**config.mk**
```make
export PLATFORM = ihp-sg13g2
export DESIGN_NAME = inj_scan_seq_core
export DESIGN_NICKNAME = d
export VERILOG_FILES = /design/src/rtl/inj_scan_seq_core.sv
export SDC_FILE = /design/constraint.sdc
export NUM_CORES = 1
export LEC_CHECK = 0
export BUFFER_PORTS_ARGS = -buffer_cell sg13g2_buf_2
export CORE_MARGIN = 35
export CORE_UTILIZATION = 58
export CTS_BUF_LIST = sg13g2_buf_2 sg13g2_buf_4 sg13g2_buf_8
export DETAILED_ROUTE_END_ITERATION = 16
export GPL_TIMING_DRIVEN = 0
export MAX_ROUTING_LAYER = Metal4
export PLACE_DENSITY = 0.8
export SKIP_LAST_GASP = 1
export SYNTH_ARGS = -nofsm -noshare
export SYNTH_HDL_FRONTEND = slang
export SYNTH_SLANG_ARGS = --single-unit
```
**constraint.sdc**
```tcl
create_clock -name CLK -period 5.8 [get_ports CLK]
set_input_delay 0.58 -clock CLK [delete_from_list [all_inputs] [get_ports CLK]]
set_output_delay 0.58 -clock CLK [all_outputs]
set_load 0.01 [all_outputs]
```
**src/rtl/inj_scan_seq_core.sv**
```systemverilog
// inj_scan_seq_core
// Mask-scan sequencer. For every mask step it kicks an SPI configuration
// shift, waits for it to finish, strobes pixel load, idles for a settle time,
// then fires a train of injection pulses, each followed by a delayed trigger
// pulse. Injection trains pause while the readout FIFO is full.
//
// Ports:
//   CLK, RST            clock, asynchronous active-high reset
//   START               one-cycle pulse; starts a scan and latches CONF_*
//   ABORT               level; returns to IDLE from any active state
//   CONF_MASK_STEPS     mask steps per scan (0 behaves as 1)
//   CONF_INJ_REPEAT     injections per step (0 = none)
//   CONF_INJ_PERIOD     cycles between injection starts
//   CONF_TRIG_DELAY     cycles from INJ_START to TRIG_START
//   CONF_SETTLE         idle cycles between LD_PULSE and first injection
//   SPI_START/SPI_DONE  handshake with the SPI master
//   LD_PULSE            pixel load strobe
//   INJ_START           start pulse for the injection pulse generator
//   TRIG_START          start pulse for the trigger pulse generator
//   FIFO_FULL           readout backpressure
//   BUSY, DONE          status; DONE pulses on normal completion only
//   MASK_STEP           current step index (0-based)
//   INJ_COUNT           injections completed in the current step
module inj_scan_seq_core #(
  parameter int STEP_W = 8,
  parameter int INJ_W  = 16,
  parameter int DLY_W  = 16
) (
  input  logic              CLK,
  input  logic              RST,
  input  logic              START,
  input  logic              ABORT,
  input  logic [STEP_W-1:0] CONF_MASK_STEPS,
  input  logic [INJ_W-1:0]  CONF_INJ_REPEAT,
  input  logic [DLY_W-1:0]  CONF_INJ_PERIOD,
  input  logic [DLY_W-1:0]  CONF_TRIG_DELAY,
  input  logic [DLY_W-1:0]  CONF_SETTLE,
  output logic              SPI_START,
  input  logic              SPI_DONE,
  output logic              LD_PULSE,
  output logic              INJ_START,
  output logic              TRIG_START,
  input  logic              FIFO_FULL,
  output logic              BUSY,
  output logic              DONE,
  output logic [STEP_W-1:0] MASK_STEP,
  output logic [INJ_W-1:0]  INJ_COUNT
);

  typedef enum logic [3:0] {
    S_IDLE, S_CONF, S_WAIT_SPI, S_LOAD, S_SETTLE, S_INJ, S_HOLD, S_NEXT, S_FINISH
  } state_t;

  state_t            state;
  logic [STEP_W-1:0] steps_eff;
  logic [INJ_W-1:0]  inj_rep;
  logic [DLY_W-1:0]  period_last;  // last phase value of one injection period
  logic [DLY_W-1:0]  trig_dly;
  logic [DLY_W-1:0]  settle;
  logic [DLY_W-1:0]  settle_cnt;
  logic [DLY_W-1:0]  phase;

  // Effective period is max(PERIOD, TRIG_DELAY+1) so every trigger lands
  // inside its own injection period; stored as period-1 to keep DLY_W bits.
  logic [DLY_W:0]    trig_p1;
  logic [DLY_W-1:0]  conf_period_last;
  assign trig_p1          = {1'b0, CONF_TRIG_DELAY} + (DLY_W+1)'(1);
  assign conf_period_last = ({1'b0, CONF_INJ_PERIOD} > trig_p1) ?
                            CONF_INJ_PERIOD - DLY_W'(1) : CONF_TRIG_DELAY;

  logic [INJ_W-1:0]  inj_cnt_nxt;
  logic [DLY_W-1:0]  phase_inc;
  logic              step_last;
  assign inj_cnt_nxt = INJ_COUNT + INJ_W'(1);
  assign phase_inc   = phase + DLY_W'(1);
  // One extra bit so the last step of a full-range scan cannot wrap.
  assign step_last   = ({1'b0, MASK_STEP} + (STEP_W+1)'(1)) == {1'b0, steps_eff};

  always_ff @(posedge CLK or posedge RST) begin
    if (RST) begin
      state       <= S_IDLE;
      steps_eff   <= '0;
      inj_rep     <= '0;
      period_last <= '0;
      trig_dly    <= '0;
      settle      <= '0;
      settle_cnt  <= '0;
      phase       <= '0;
      SPI_START   <= 1'b0;
      LD_PULSE    <= 1'b0;
      INJ_START   <= 1'b0;
      TRIG_START  <= 1'b0;
      BUSY        <= 1'b0;
      DONE        <= 1'b0;
      MASK_STEP   <= '0;
      INJ_COUNT   <= '0;
    end else begin
      // Pulse outputs are high only in the cycle the FSM enters the
      // corresponding state/phase.
      SPI_START  <= 1'b0;
      LD_PULSE   <= 1'b0;
      INJ_START  <= 1'b0;
      TRIG_START <= 1'b0;
      DONE       <= 1'b0;
      if (ABORT && state != S_IDLE) begin
        state <= S_IDLE;
        BUSY  <= 1'b0;
      end else begin
        case (state)
          S_IDLE: if (START && !ABORT) begin
            steps_eff   <= (CONF_MASK_STEPS == '0) ? STEP_W'(1) : CONF_MASK_STEPS;
            inj_rep     <= CONF_INJ_REPEAT;
            period_last <= conf_period_last;
            trig_dly    <= CONF_TRIG_DELAY;
            settle      <= CONF_SETTLE;
            MASK_STEP   <= '0;
            INJ_COUNT   <= '0;
            BUSY        <= 1'b1;
            SPI_START   <= 1'b1;
            state       <= S_CONF;
          end
          S_CONF: state <= S_WAIT_SPI;
          S_WAIT_SPI: if (SPI_DONE) begin
            LD_PULSE <= 1'b1;
            state    <= S_LOAD;
          end
          S_LOAD: begin
            settle_cnt <= settle;
            if (settle != '0) begin
              state <= S_SETTLE;
            end else if (inj_rep == '0) begin
              state <= S_NEXT;
            end else begin
              state      <= S_INJ;
              phase      <= '0;
              INJ_START  <= 1'b1;
              TRIG_START <= (trig_dly == '0);
            end
          end
          S_SETTLE: begin
            // Entered with settle_cnt = settle, so this state lasts exactly
            // `settle` cycles.
            if (settle_cnt != DLY_W'(1)) begin
              settle_cnt <= settle_cnt - DLY_W'(1);
            end else if (inj_rep == '0) begin
              state <= S_NEXT;
            end else begin
              state      <= S_INJ;
              phase      <= '0;
              INJ_START  <= 1'b1;
              TRIG_START <= (trig_dly == '0);
            end
          end
          S_INJ: begin
            if (phase == period_last) begin
              INJ_COUNT <= inj_cnt_nxt;
              if (inj_cnt_nxt == inj_rep) begin
                state <= S_NEXT;
              end else if (FIFO_FULL) begin
                state <= S_HOLD;
              end else begin
                phase      <= '0;
                INJ_START  <= 1'b1;
                TRIG_START <= (trig_dly == '0);
              end
            end else begin
              // FIFO_FULL is only looked at on period boundaries, so a
              // trigger already owed is never dropped.
              phase      <= phase_inc;
              TRIG_START <= (phase_inc == trig_dly);
            end
          end
          S_HOLD: if (!FIFO_FULL) begin
            state      <= S_INJ;
            phase      <= '0;
            INJ_START  <= 1'b1;
            TRIG_START <= (trig_dly == '0);
          end
          S_NEXT: begin
            INJ_COUNT <= '0;
            if (step_last) begin
              DONE  <= 1'b1;
              state <= S_FINISH;
            end else begin
              MASK_STEP <= MASK_STEP + STEP_W'(1);
              SPI_START <= 1'b1;
              state     <= S_CONF;
            end
          end
          S_FINISH: begin
            BUSY  <= 1'b0;
            state <= S_IDLE;
          end
          default: begin
            BUSY  <= 1'b0;
            state <= S_IDLE;
          end
        endcase
      end
    end
  end

endmodule

```
**ihp-sg13g2_excerpts/config.mk**
```make
# Excerpt of ihp-sg13g2/config.mk
# The design's config.mk overrides what is set with ?=.
export DONT_USE_CELLS += \
sg13g2_lgcp_1 \
sg13g2_sighold \
sg13g2_slgcp_1 \
sg13g2_dfrbp_2
export IO_PLACER_V ?= Metal2
export IO_PLACER_H ?= Metal3
export MIN_ROUTING_LAYER    ?= Metal2
export MAX_ROUTING_LAYER    ?= Metal5
```
**ihp-sg13g2_excerpts/tech.lef**
```lef
# Excerpt of ihp-sg13g2/lef/sg13g2_tech.lef
LAYER Metal2
  TYPE ROUTING ;
  DIRECTION VERTICAL ;
  PITCH 0.48 ;
  WIDTH 0.20 ;
END Metal2
LAYER Metal3
  TYPE ROUTING ;
  DIRECTION HORIZONTAL ;
  PITCH 0.42 ;
  WIDTH 0.20 ;
END Metal3
LAYER Metal4
  TYPE ROUTING ;
  DIRECTION VERTICAL ;
  PITCH 0.48 ;
  WIDTH 0.20 ;
END Metal4
LAYER Metal5
  TYPE ROUTING ;
  DIRECTION HORIZONTAL ;
  PITCH 0.42 ;
  WIDTH 0.20 ;
END Metal5
# Excerpt of ihp-sg13g2/lef/sg13g2_stdcell.lef
SITE CoreSite
  CLASS CORE ;
  SIZE 0.48 BY 3.78 ;
END CoreSite
```
**ihp-sg13g2_excerpts/setRC.tcl**
```tcl
# Excerpt of ihp-sg13g2/setRC.tcl
# kohm/um and pF/um, for estimates until the routed wires are extracted.
set_layer_rc -layer Metal2 -resistance 2.53519E-03 -capacitance 1.69121E-04
set_layer_rc -layer Metal3 -resistance 1.54329E-03 -capacitance 1.82832E-04
set_layer_rc -layer Metal4 -resistance 6.31424E-04 -capacitance 1.66454E-04
set_layer_rc -layer Metal5 -resistance 6.84051E-04 -capacitance 8.57431E-05
set_wire_rc -signal -resistance 2.07259E-03 -capacitance 1.73072E-04
set_wire_rc -clock -resistance 2.48603E-03 -capacitance 1.44812E-04
```
**ihp-sg13g2_excerpts/cells.lib**
```liberty
/* An excerpt, not the whole library; the values are those that the flow read. It holds, for a
   selection of cell families, the type with the most total area after synthesis. It also covers
   part of the worst setup path after layout. Some of that path's arcs have their delay table, in
   full. Where several tables fit an arc's edges, the slowest sets its delay; tables that set no
   delay on this path are left out. Further tables are examples, with their first few index points
   only. Everything else is left out. */
/* ihp-sg13g2/lib/sg13g2_stdcell_typ_1p20V_25C.lib */
library (sg13g2_stdcell_typ_1p20V_25C) {
  delay_model : table_lookup;
  capacitive_load_unit (1,pf);
  leakage_power_unit : "1pW";
  time_unit : "1ns";
  voltage_unit : "1V";
  nom_temperature : 25;
  nom_voltage : 1.2;
  operating_conditions (sg13g2_stdcell_typ_1p20V_25C) {
    process : 1;
    temperature : 25;
    voltage : 1.2;
  }
  lu_table_template (TIMING_DELAY_7x7ds1) {
    variable_1 : input_net_transition;
    variable_2 : total_output_net_capacitance;
  }
  power_lut_template (passive_POWER_7x1ds1) {
    variable_1 : input_transition_time;
  }
  cell (sg13g2_a22oi_1) {
    area : 10.8486;
    pin (Y) {
      direction : "output";
      function : "!((A1*A2)+(B1*B2))";
      timing () {
        related_pin : "B2";
        timing_sense : negative_unate;
        timing_type : combinational;
        when : "(A1 * !A2)";
        cell_rise (TIMING_DELAY_7x7ds1) {
          index_1 ("0.0186, 0.0966, 0.174, 0.3294, 0.6408, 1.263, 2.5074");
          index_2 ("0.001, 0.0234, 0.039, 0.0648, 0.108, 0.18, 0.3");
          values ( \
            "0.0488768, 0.181292, 0.271338, 0.41983, 0.66821, 1.08206, 1.77091", \
            "0.0767183, 0.216653, 0.307048, 0.455959, 0.704842, 1.11851, 1.80894", \
            "0.0944001, 0.250369, 0.341671, 0.49049, 0.739276, 1.15394, 1.84245", \
            "0.118289, 0.310258, 0.410019, 0.563008, 0.81227, 1.22599, 1.91567", \
            "0.150558, 0.4019, 0.523683, 0.69707, 0.958837, 1.37604, 2.06512", \
            "0.191179, 0.527392, 0.684325, 0.902302, 1.20882, 1.66016, 2.35871", \
            "0.240286, 0.68933, 0.902984, 1.18863, 1.58235, 2.12844, 2.91052" \
          );
        }
      }
    }
    pin (A1) {
      direction : "input";
      capacitance : 0.00310361;
      rise_capacitance : 0.00308057;
      fall_capacitance : 0.00312665;
    }
    pin (A2) {
      direction : "input";
      capacitance : 0.00309569;
      rise_capacitance : 0.00314706;
      fall_capacitance : 0.00304433;
    }
    pin (B1) {
      direction : "input";
      capacitance : 0.00303787;
      rise_capacitance : 0.00317505;
      fall_capacitance : 0.0029007;
    }
    pin (B2) {
      direction : "input";
      capacitance : 0.00301539;
      rise_capacitance : 0.00307879;
      fall_capacitance : 0.002952;
    }
  }
  cell (sg13g2_dfrbpq_1) {
    area : 48.9888;
    cell_leakage_power : 510.516;
    pin (Q) {
      direction : "output";
      function : "IQ";
    }
    pin (CLK) {
      direction : "input";
      capacitance : 0.00276968;
      rise_capacitance : 0.00296935;
      fall_capacitance : 0.00253673;
      internal_power () {
        rise_power (passive_POWER_7x1ds1) {
          index_1 ("0.0186, 0.0966");
          values ( \
            "0.0110468, 0.0106605" \
          );
        }
      }
    }
    pin (D) {
      direction : "input";
      capacitance : 0.00141962;
      rise_capacitance : 0.00140953;
      fall_capacitance : 0.00142972;
    }
    pin (RESET_B) {
      direction : "input";
      capacitance : 0.00508666;
      rise_capacitance : 0.00509659;
      fall_capacitance : 0.00507838;
    }
    ff (IQ,IQN) {
      clear : "RESET_B'";
      clocked_on : "CLK";
      next_state : "D";
    }
  }
  cell (sg13g2_mux2_1) {
    area : 18.144;
    cell_leakage_power : 246.339;
    pin (X) {
      direction : "output";
      function : "(!S*A0)+(S*A1)";
    }
    pin (A0) {
      direction : "input";
      capacitance : 0.00278055;
      rise_capacitance : 0.00282301;
      fall_capacitance : 0.00273808;
    }
    pin (A1) {
      direction : "input";
      capacitance : 0.00288461;
      rise_capacitance : 0.0029269;
      fall_capacitance : 0.00284232;
    }
    pin (S) {
      direction : "input";
      capacitance : 0.00505031;
      rise_capacitance : 0.00509659;
      fall_capacitance : 0.00500403;
    }
  }
  cell (sg13g2_nand2_1) {
    area : 7.2576;
    cell_leakage_power : 81.2456;
    pin (Y) {
      direction : "output";
      function : "!(A*B)";
    }
    pin (A) {
      direction : "input";
      capacitance : 0.00288593;
      rise_capacitance : 0.00292764;
      fall_capacitance : 0.00284422;
    }
    pin (B) {
      direction : "input";
      capacitance : 0.00297812;
      rise_capacitance : 0.00309603;
      fall_capacitance : 0.0028602;
    }
  }
  cell (sg13g2_o21ai_1) {
    area : 9.072;
    cell_leakage_power : 126.64;
    pin (Y) {
      direction : "output";
      function : "!((A1+A2)*B1)";
    }
    pin (A1) {
      direction : "input";
      capacitance : 0.00337155;
      rise_capacitance : 0.00346418;
      fall_capacitance : 0.00327892;
    }
    pin (A2) {
      direction : "input";
      capacitance : 0.0033406;
      rise_capacitance : 0.00352754;
      fall_capacitance : 0.00315366;
    }
    pin (B1) {
      direction : "input";
      capacitance : 0.00320963;
      rise_capacitance : 0.00329962;
      fall_capacitance : 0.00311964;
    }
  }
  cell (sg13g2_or3_1) {
    area : 12.7008;
    pin (X) {
      direction : "output";
      function : "(A+B+C)";
      timing () {
        related_pin : "B";
        timing_sense : positive_unate;
        timing_type : combinational;
        cell_fall (TIMING_DELAY_7x7ds1) {
          index_1 ("0.0186, 0.0966, 0.174, 0.3294, 0.6408, 1.263, 2.5074");
          index_2 ("0.001, 0.0234, 0.039, 0.0648, 0.108, 0.18, 0.3");
          values ( \
            "0.128107, 0.203094, 0.240933, 0.300179, 0.396809, 0.556906, 0.823261", \
            "0.156272, 0.231527, 0.269774, 0.328907, 0.425563, 0.585704, 0.852069", \
            "0.177169, 0.254006, 0.292505, 0.351961, 0.448708, 0.608977, 0.87564", \
            "0.209146, 0.28931, 0.328312, 0.388304, 0.485781, 0.645965, 0.91237", \
            "0.253286, 0.340232, 0.380473, 0.440705, 0.538595, 0.699444, 0.966367", \
            "0.31122, 0.411361, 0.453286, 0.516435, 0.613602, 0.774322, 1.04102", \
            "0.38955, 0.50993, 0.557556, 0.623937, 0.725409, 0.886033, 1.15326" \
          );
        }
      }
    }
    pin (A) {
      direction : "input";
      capacitance : 0.00259423;
      rise_capacitance : 0.00260481;
      fall_capacitance : 0.00258366;
    }
    pin (B) {
      direction : "input";
      capacitance : 0.00252763;
      rise_capacitance : 0.00256438;
      fall_capacitance : 0.00249088;
    }
    pin (C) {
      direction : "input";
      capacitance : 0.00240308;
      rise_capacitance : 0.00249939;
      fall_capacitance : 0.00230678;
    }
  }
  cell (sg13g2_xnor2_1) {
    area : 14.5152;
    cell_leakage_power : 194.767;
    pin (Y) {
      direction : "output";
      function : "!(A^B)";
    }
    pin (A) {
      direction : "input";
      capacitance : 0.00562179;
      rise_capacitance : 0.00565498;
      fall_capacitance : 0.0055886;
    }
    pin (B) {
      direction : "input";
      capacitance : 0.00508831;
      rise_capacitance : 0.00510961;
      fall_capacitance : 0.00506701;
    }
  }
}
```
After elaboration in Yosys (flattened, before gate mapping)
Cells that the tools add are included.
- flip-flop bits (word level): 138
- input port bits: 78
- $add $sub $neg: 7
- order comparisons: 1
- equal/unequal tests: 26
- multiplexer cells: 58
- bitwise gates (word level): 1
- reduce and logical (&&, ||, !) cells: 21
- operator list (kind ; number):
    $mux W16 ; 10
    $pmux W16 S4 ; 1
    $eq A16 B16 Y1 ; 3
    $pmux W16 S3 ; 1
    $mux W4 ; 9
    $add A16 B1 Y16 const B ; 2
    $logic_not A16 Y1 ; 2
    $pmux W16 S2 ; 1
    $pmux W4 S8 ; 1
    $sub A16 B1 Y16 const B ; 2
    $mux W1 ; 25
    $mux W8 ; 3
    $ne A3 B3 Y1 const B ; 6
    $add A16 B1 Y17 const B ; 1
    $gt A16 B17 Y1 ; 1
    $eq A4 B3 Y1 const B ; 4
    $ne A16 B1 Y1 const B ; 1
    $pmux W8 S2 ; 1
    $reduce_bool A16 Y1 ; 1
    $ne A2 B2 Y1 const B ; 6
    $add A8 B1 Y9 const B ; 1
    $eq A9 B8 Y1 ; 1
    $add A8 B1 Y8 const B ; 1
    $eq A4 B2 Y1 const B ; 2
    other kinds (20) ; 28

Longest topological paths before layout
- depth in word-level cells: 6
- depth in mapped cells: 14

Worst setup path after synthesis
OpenSTA, ideal clock, no wires.
- path type: input port to flip-flop
- from: input port CONF_TRIG_DELAY[3]
- to: register period_last[1]
- arrival time: 2.220 ns
- setup slack: 3.464 ns
- stages: 14
- path buffers: 5
- cell sequence: buf_8 -> and4_1 -> buf_8 -> nand4_1 -> a21o_1 -> a221oi_1 -> nand4_1 -> a21o_1 -> buf_4 -> a21o_1 -> buf_8 -> buf_16 -> a221oi_1 -> or3_1
- longest elaborated chain between the ends: 3
- RTL lines (item ; RTL line ; source):
    start, declared ; 36 ; input logic [DLY_W-1:0] CONF_TRIG_DELAY,
    $add A16 B1 Y17 ; 67 ; assign trig_p1 = {1'b0, CONF_TRIG_DELAY} + (DLY_W+1)'(1);
    $gt A16 B17 Y1 ; 68 ; assign conf_period_last = ({1'b0, CONF_INJ_PERIOD} > trig_p1) ?
    $mux W16 ; 68 ;
    end signal, assigned ; 113 ; period_last <= conf_period_last;
    end, declared ; 57 ; logic [DLY_W-1:0] period_last;
Every way passes these cells.
A chain may end at the register's enable or synchronous reset.

Worst setup path in the final report
- from: input port CONF_TRIG_DELAY[3]
- to: register period_last[9]
The elaborated chain is that of the path after synthesis.

Use of the excerpt's cells after synthesis
- instances and area (cell ; number ; total area (µm²)):
    dfrbpq_1 ; 138 ; 6760.5
    o21ai_1 ; 134 ; 1215.6
    mux2_1 ; 52 ; 943.5
    nand2_1 ; 103 ; 747.5
    xnor2_1 ; 50 ; 725.8
    a22oi_1 ; 31 ; 336.3
    or3_1 ; 17 ; 215.9
    other types (27) ; 681 ; 6513.7
    total ; 1206 ; 17458.8

Cell delays on the worst setup path of the routed design
Loads are pin plus wire capacitance. Wire resistance can move a delay away from a plain table lookup.
- path type: input port to flip-flop
- arrival at the input port: 0.5800 ns
- arc by arc (cell ; pins ; edge in and out ; wire delay to the input (ns) ; slew at the input (ns) ; fanout ; load capacitance (pF) ; arc delay (ns)):
    buf_8 ; A to X ; rise to rise ; 0.0002 ; 0.0004 ; 2 ; 0.0075 ; 0.0496
    buf_1 ; A to X ; rise to rise ; 0.0000 ; 0.0165 ; 8 ; 0.0326 ; 0.1400
    nand4_1 ; D to Y ; rise to fall ; 0.0002 ; 0.1383 ; 1 ; 0.0035 ; 0.1391
    buf_2 ; A to X ; fall to fall ; 0.0000 ; 0.0814 ; 3 ; 0.0164 ; 0.1112
    buf_1 ; A to X ; fall to fall ; 0.0001 ; 0.0385 ; 8 ; 0.0418 ; 0.1572
    nor4_2 ; A to Y ; fall to rise ; 0.0011 ; 0.1342 ; 3 ; 0.0182 ; 0.2486
    and3_1 ; C to X ; rise to rise ; 0.0003 ; 0.2099 ; 2 ; 0.0088 ; 0.1873
    a221oi_1 ; A2 to Y ; rise to fall ; 0.0001 ; 0.0550 ; 3 ; 0.0139 ; 0.1292
    nor2b_1 ; B_N to Y ; fall to fall ; 0.0002 ; 0.1218 ; 1 ; 0.0037 ; 0.1058
    a22oi_1 ; B2 to Y ; fall to rise ; 0.0000 ; 0.0339 ; 1 ; 0.0030 ; 0.0663
    buf_1 ; A to X ; rise to rise ; 0.0000 ; 0.0660 ; 6 ; 0.0248 ; 0.1398
    and2_1 ; A to X ; rise to rise ; 0.0002 ; 0.1075 ; 1 ; 0.0052 ; 0.1147
    buf_4 ; A to X ; rise to rise ; 0.0000 ; 0.0366 ; 6 ; 0.0309 ; 0.1048
    buf_8 ; A to X ; rise to rise ; 0.0004 ; 0.0464 ; 3 ; 0.0160 ; 0.0752
    buf_1 ; A to X ; rise to rise ; 0.0002 ; 0.0226 ; 8 ; 0.0390 ; 0.1604
    a221oi_1 ; A1 to Y ; rise to fall ; 0.0002 ; 0.1640 ; 1 ; 0.0054 ; 0.1316
    or3_1 ; B to X ; fall to fall ; 0.0000 ; 0.1045 ; 1 ; 0.0037 ; 0.1674
- arrival time: 2.8116 ns
- data required time: 5.9846 ns
- setup slack: 3.1730 ns

==> summary.txt <==
Die
  – Cell Rows: 45
  – Tapcell count: 0
  – Die Span Y: 244 um
  – Horiz. Die Dim: 244 um
  – Number of primary I/O pins: 108
  – Area of the core region: ~0.029 sq mm
  – Starting Density: 0.592
  – DIE AREA: ~0.059 sq mm

Timing
  – Final Max Tran Viols: 0
  – Highest attainable clock frequency: between 300 and 400 MHz
  – Final hold vios: 0
  – Unrepaired setup endpoints after global routing: no
  – Time the final worst path needs with I/O delays and setup: roughly 2.6 ns
  – Pins over their fanout limit: 1
  – Post-route fraction of the period consumed by the critical path: 0.453
  – Worst Tran Pin Value: 0.331 ns
  – Final setup viols: 0
  – Final setup skew: 0.0123 ns
  – Final setup TNS: 0 ns
  – Relative max-transition margin: 0.868

Clock network
  – TritonCTS clock tree: built
  – CTS Hold Bufs: 0
  – Count of buffers added by post-CTS timing repair for setup: 0
  – Post-CTS resize count: 0
  – Clk pin slew, worst setup/hold paths: 0.02 ns
  – Buffer type at the clock tree root: sg13g2_buf_8
  – Clock Sinks: 138
  – Maximum root-to-sink buffer count: 3
  – CTS buffer count: between 40 and 50
  – H-Tree Level Count: 5
  – Worst-Skew Late Latency: about 0.31 ns

Worst setup path
  – Worst flop-to-flop path endpoint: phase[11]
  – Kind of end point of the critical path: flop
  – Data required time at the worst endpoint: approximately 6.0 ns
  – Worst reg-to-reg setup slack: 3.43 ns
  – Startpoint type of the worst setup path: input port
  – Register-to-Register Path Depth: 14
  – R2r startpoint: INJ_COUNT[2]
  – Data arrival time of the critical path: 2.81 ns
  – Setup Crit Path Kind: in2reg
  – Top fanout value on the critical path: 8

Global route
  – First-pass GRT wire length: 61400 um
  – Via count of the first global-routing pass: 9124
  – Total Routing Usage GR: 0.121
  – Leftover overflow at the end of global routing: 0
  – Largest net degree at the start of global routing: 17
  – Antenna violations before repair: 0

Drt
  – Number of vias per cell: approximately 6.7
  – Final ANT Viol Nets: 0
  – Overall via count from detail_route: 9537
  – Total routed wire length on the Metal2 layer: 20100 um
  – WL Metal4: 2790 um
  – DRC violations left: 0
  – Number of DRC markers after the initial detailed-route iteration: 760
  – 1st-pass router iterations: 5
  – Metal3 WL post-DR: 17000 um
  – Drt wl/cell: 28.0 um
  – Routed wire length: approximately 40000 um

Worst hold path
  – Hold_sp: settle_cnt[6]
  – Sink of the worst hold path: settle_cnt[6]
  – Depth of the worst hold-timing path: 2
  – Class of the tightest hold or removal check: reg2reg

Synthesis
  – Cells after synthesis: 1206
  – Net count of the mapped netlist: 1284
  – Warnings from Yosys: 1
  – Mux cell area share after synthesis: 0.0540
  – Area fraction in compound gates after synthesis: 0.171
  – Top cells by instance count after synthesis: sg13g2_dfrbpq_1 (138), sg13g2_o21ai_1 (134), sg13g2_nand2_1 (103), sg13g2_buf_1 (92), sg13g2_inv_1 (73)
  – Main combinational cell family by area after synthesis: simple AND/OR/NAND/NOR gates
  – Cell type with the highest aggregate area in the netlist: sg13g2_dfrbpq_1
  – Count leader, synth: sg13g2_dfrbpq_1
  – Netlist area before placement: 0.0175 sq mm
  – Simple-gate area share of the yosys netlist: 0.243
  – Xor/xnor share of the synthesized area: 0.0524
  – Main flop type after synthesis: sg13g2_dfrbpq_1
  – Cells taking the most area after synthesis: sg13g2_dfrbpq_1 (39%), sg13g2_o21ai_1 (7.0%), sg13g2_mux2_1 (5.4%)
  – Unique masters post-synth: 34
  – Sequential share of the synthesized area: 0.387
  – Avg Cell Area, Syn: 14.5 sq um
  – Synth top area share: 0.387
  – Flip-flop and latch count after synthesis: 138

Status
  – Violations in the final reports: fanout limit
  – Status: complete, but fails checks

Cells and area
  – Net count reported at finish: 1495
  – Sequential cell area: 0.00676 sq mm
  – Share of layout cells above drive strength 1: 0.125
  – Multi-input gate area: 0.00910 sq mm
  – Antenna diode count: 0
  – Layout-stage area growth over the synthesis result: 14.5%
  – Total of fill cells in the finished design: 1431

Job
  – Number of max-cap violations: 0

Place
  – Half-perimeter wire length after placement: 31900 um
  – Routability cong.: 0.674
  – Number of port buffers: 86

Power and ir drop
  – Leak Pwr: 716 nW
  – Power per cell area: between 150 and 200 mW/mm^2
  – Total chip power: 3.65 mW
  – Largest vdd supply drop: 0.00281 V
-- routing by layer --
metal	vias to the layer above	GRT usage	share of wire
Metal1	4772	-	-
Metal2	4327	0.226	0.50
Metal3	438	0.130	0.43
Metal4	0	0.00505	0.070
Metal5	-	-	0
-- flip-flops by register name, summed over array words and instances (netlist names), 4 cells and up --
signal       cells
steps_eff        8
settle_cnt      16
settle          16
INJ_COUNT       16
phase           16
MASK_STEP        8
trig_dly        16
state            4
inj_rep         16
period_last     16
-- logic make-up (layout without fill, tap and decap cells) --
group                  Yosys count  in the layout
buffers and inverters          203            422
multiplexers                    52             52
AO/OA/AOI/OAI                  289            289
XOR/XNOR                        63             63
AND/OR/NAND/NOR                461            461
flip-flops                     138            138
-- worst max-delay path: stages --
cell and delay [ns]:
sg13g2_buf_8 0.05, sg13g2_buf_1 0.14, sg13g2_nand4_1 0.14, sg13g2_buf_2 0.11, sg13g2_buf_1 0.16, sg13g2_nor4_2 0.25, sg13g2_and3_1 0.19, sg13g2_a221oi_1 0.13
sg13g2_nor2b_1 0.11, sg13g2_a22oi_1 0.07, sg13g2_buf_1 0.14, sg13g2_and2_1 0.11, sg13g2_buf_4 0.10, sg13g2_buf_8 0.08, sg13g2_buf_1 0.16, sg13g2_a221oi_1 0.13
sg13g2_or3_1 0.17
-- layout make-up --
cell class | count | area share
repair buffers | 160 | 0.0659
clock inverters | 10 | 0.00272
inverters | 73 | 0.0199
plain buffers | 130 | 0.0604
flip-flops and latches | 138 | 0.338
multi-input cells | 865 | 0.455
clock buffers | 49 | 0.0578
-- placed cells by master, fill, tap and decap left out, types with 31 or more instances in the layout --
cell,n
sg13g2_buf_1,166
sg13g2_dfrbpq_1,138
sg13g2_o21ai_1,134
sg13g2_buf_2,109
sg13g2_nand2_1,103
sg13g2_inv_1,83
sg13g2_nor2_1,68
sg13g2_nor3_1,61
sg13g2_buf_8,58
sg13g2_a21oi_1,54
sg13g2_mux2_1,52
sg13g2_xnor2_1,50
sg13g2_nor4_1,39
sg13g2_a21o_1,38
sg13g2_nand3_1,32
sg13g2_a22oi_1,31
sg13g2_a221oi_1,31
-- metrics by stage --
step	cell area [sq um]	std cells	setup slack, ns	util	hold WS, ns
after floorplan	17500	1206	2.66	-	0.270
after global placement	18200	1292	1.78	0.619	0.287
after detailed placement	18800	1366	2.90	0.637	0.296
after CTS	20000	1425	3.22	0.678	0.302
after global routing	20000	1425	3.02	0.678	0.332
final	20000	1425	3.17	0.678	0.304
-- power breakdown --
| group | switching, mW | internal (mW) |
|---|---|---|
| Clock | 0.313 | 0.622 |
| Sequential | 0.176 | 1.72 |
| Combinational | 0.424 | 0.392 |
-- how the worst max path moves through the flow --
stage | endpoint | from | cells past startpoint | slack [ns]
6_report | period_last[9] | CONF_TRIG_DELAY[3] | 17 | 3.17
3_5_place_dp | period_last[9] | CONF_TRIG_DELAY[3] | 17 | 2.90
4_1_cts | period_last[9] | CONF_TRIG_DELAY[3] | 17 | 3.22
2_1_floorplan | BUSY | RST | 1 | 2.66
5_1_grt | period_last[9] | CONF_TRIG_DELAY[3] | 17 | 3.02
3_3_place_gp | period_last[2] | RST | 2 | 1.78
Power figures use the tool's default switching activity.
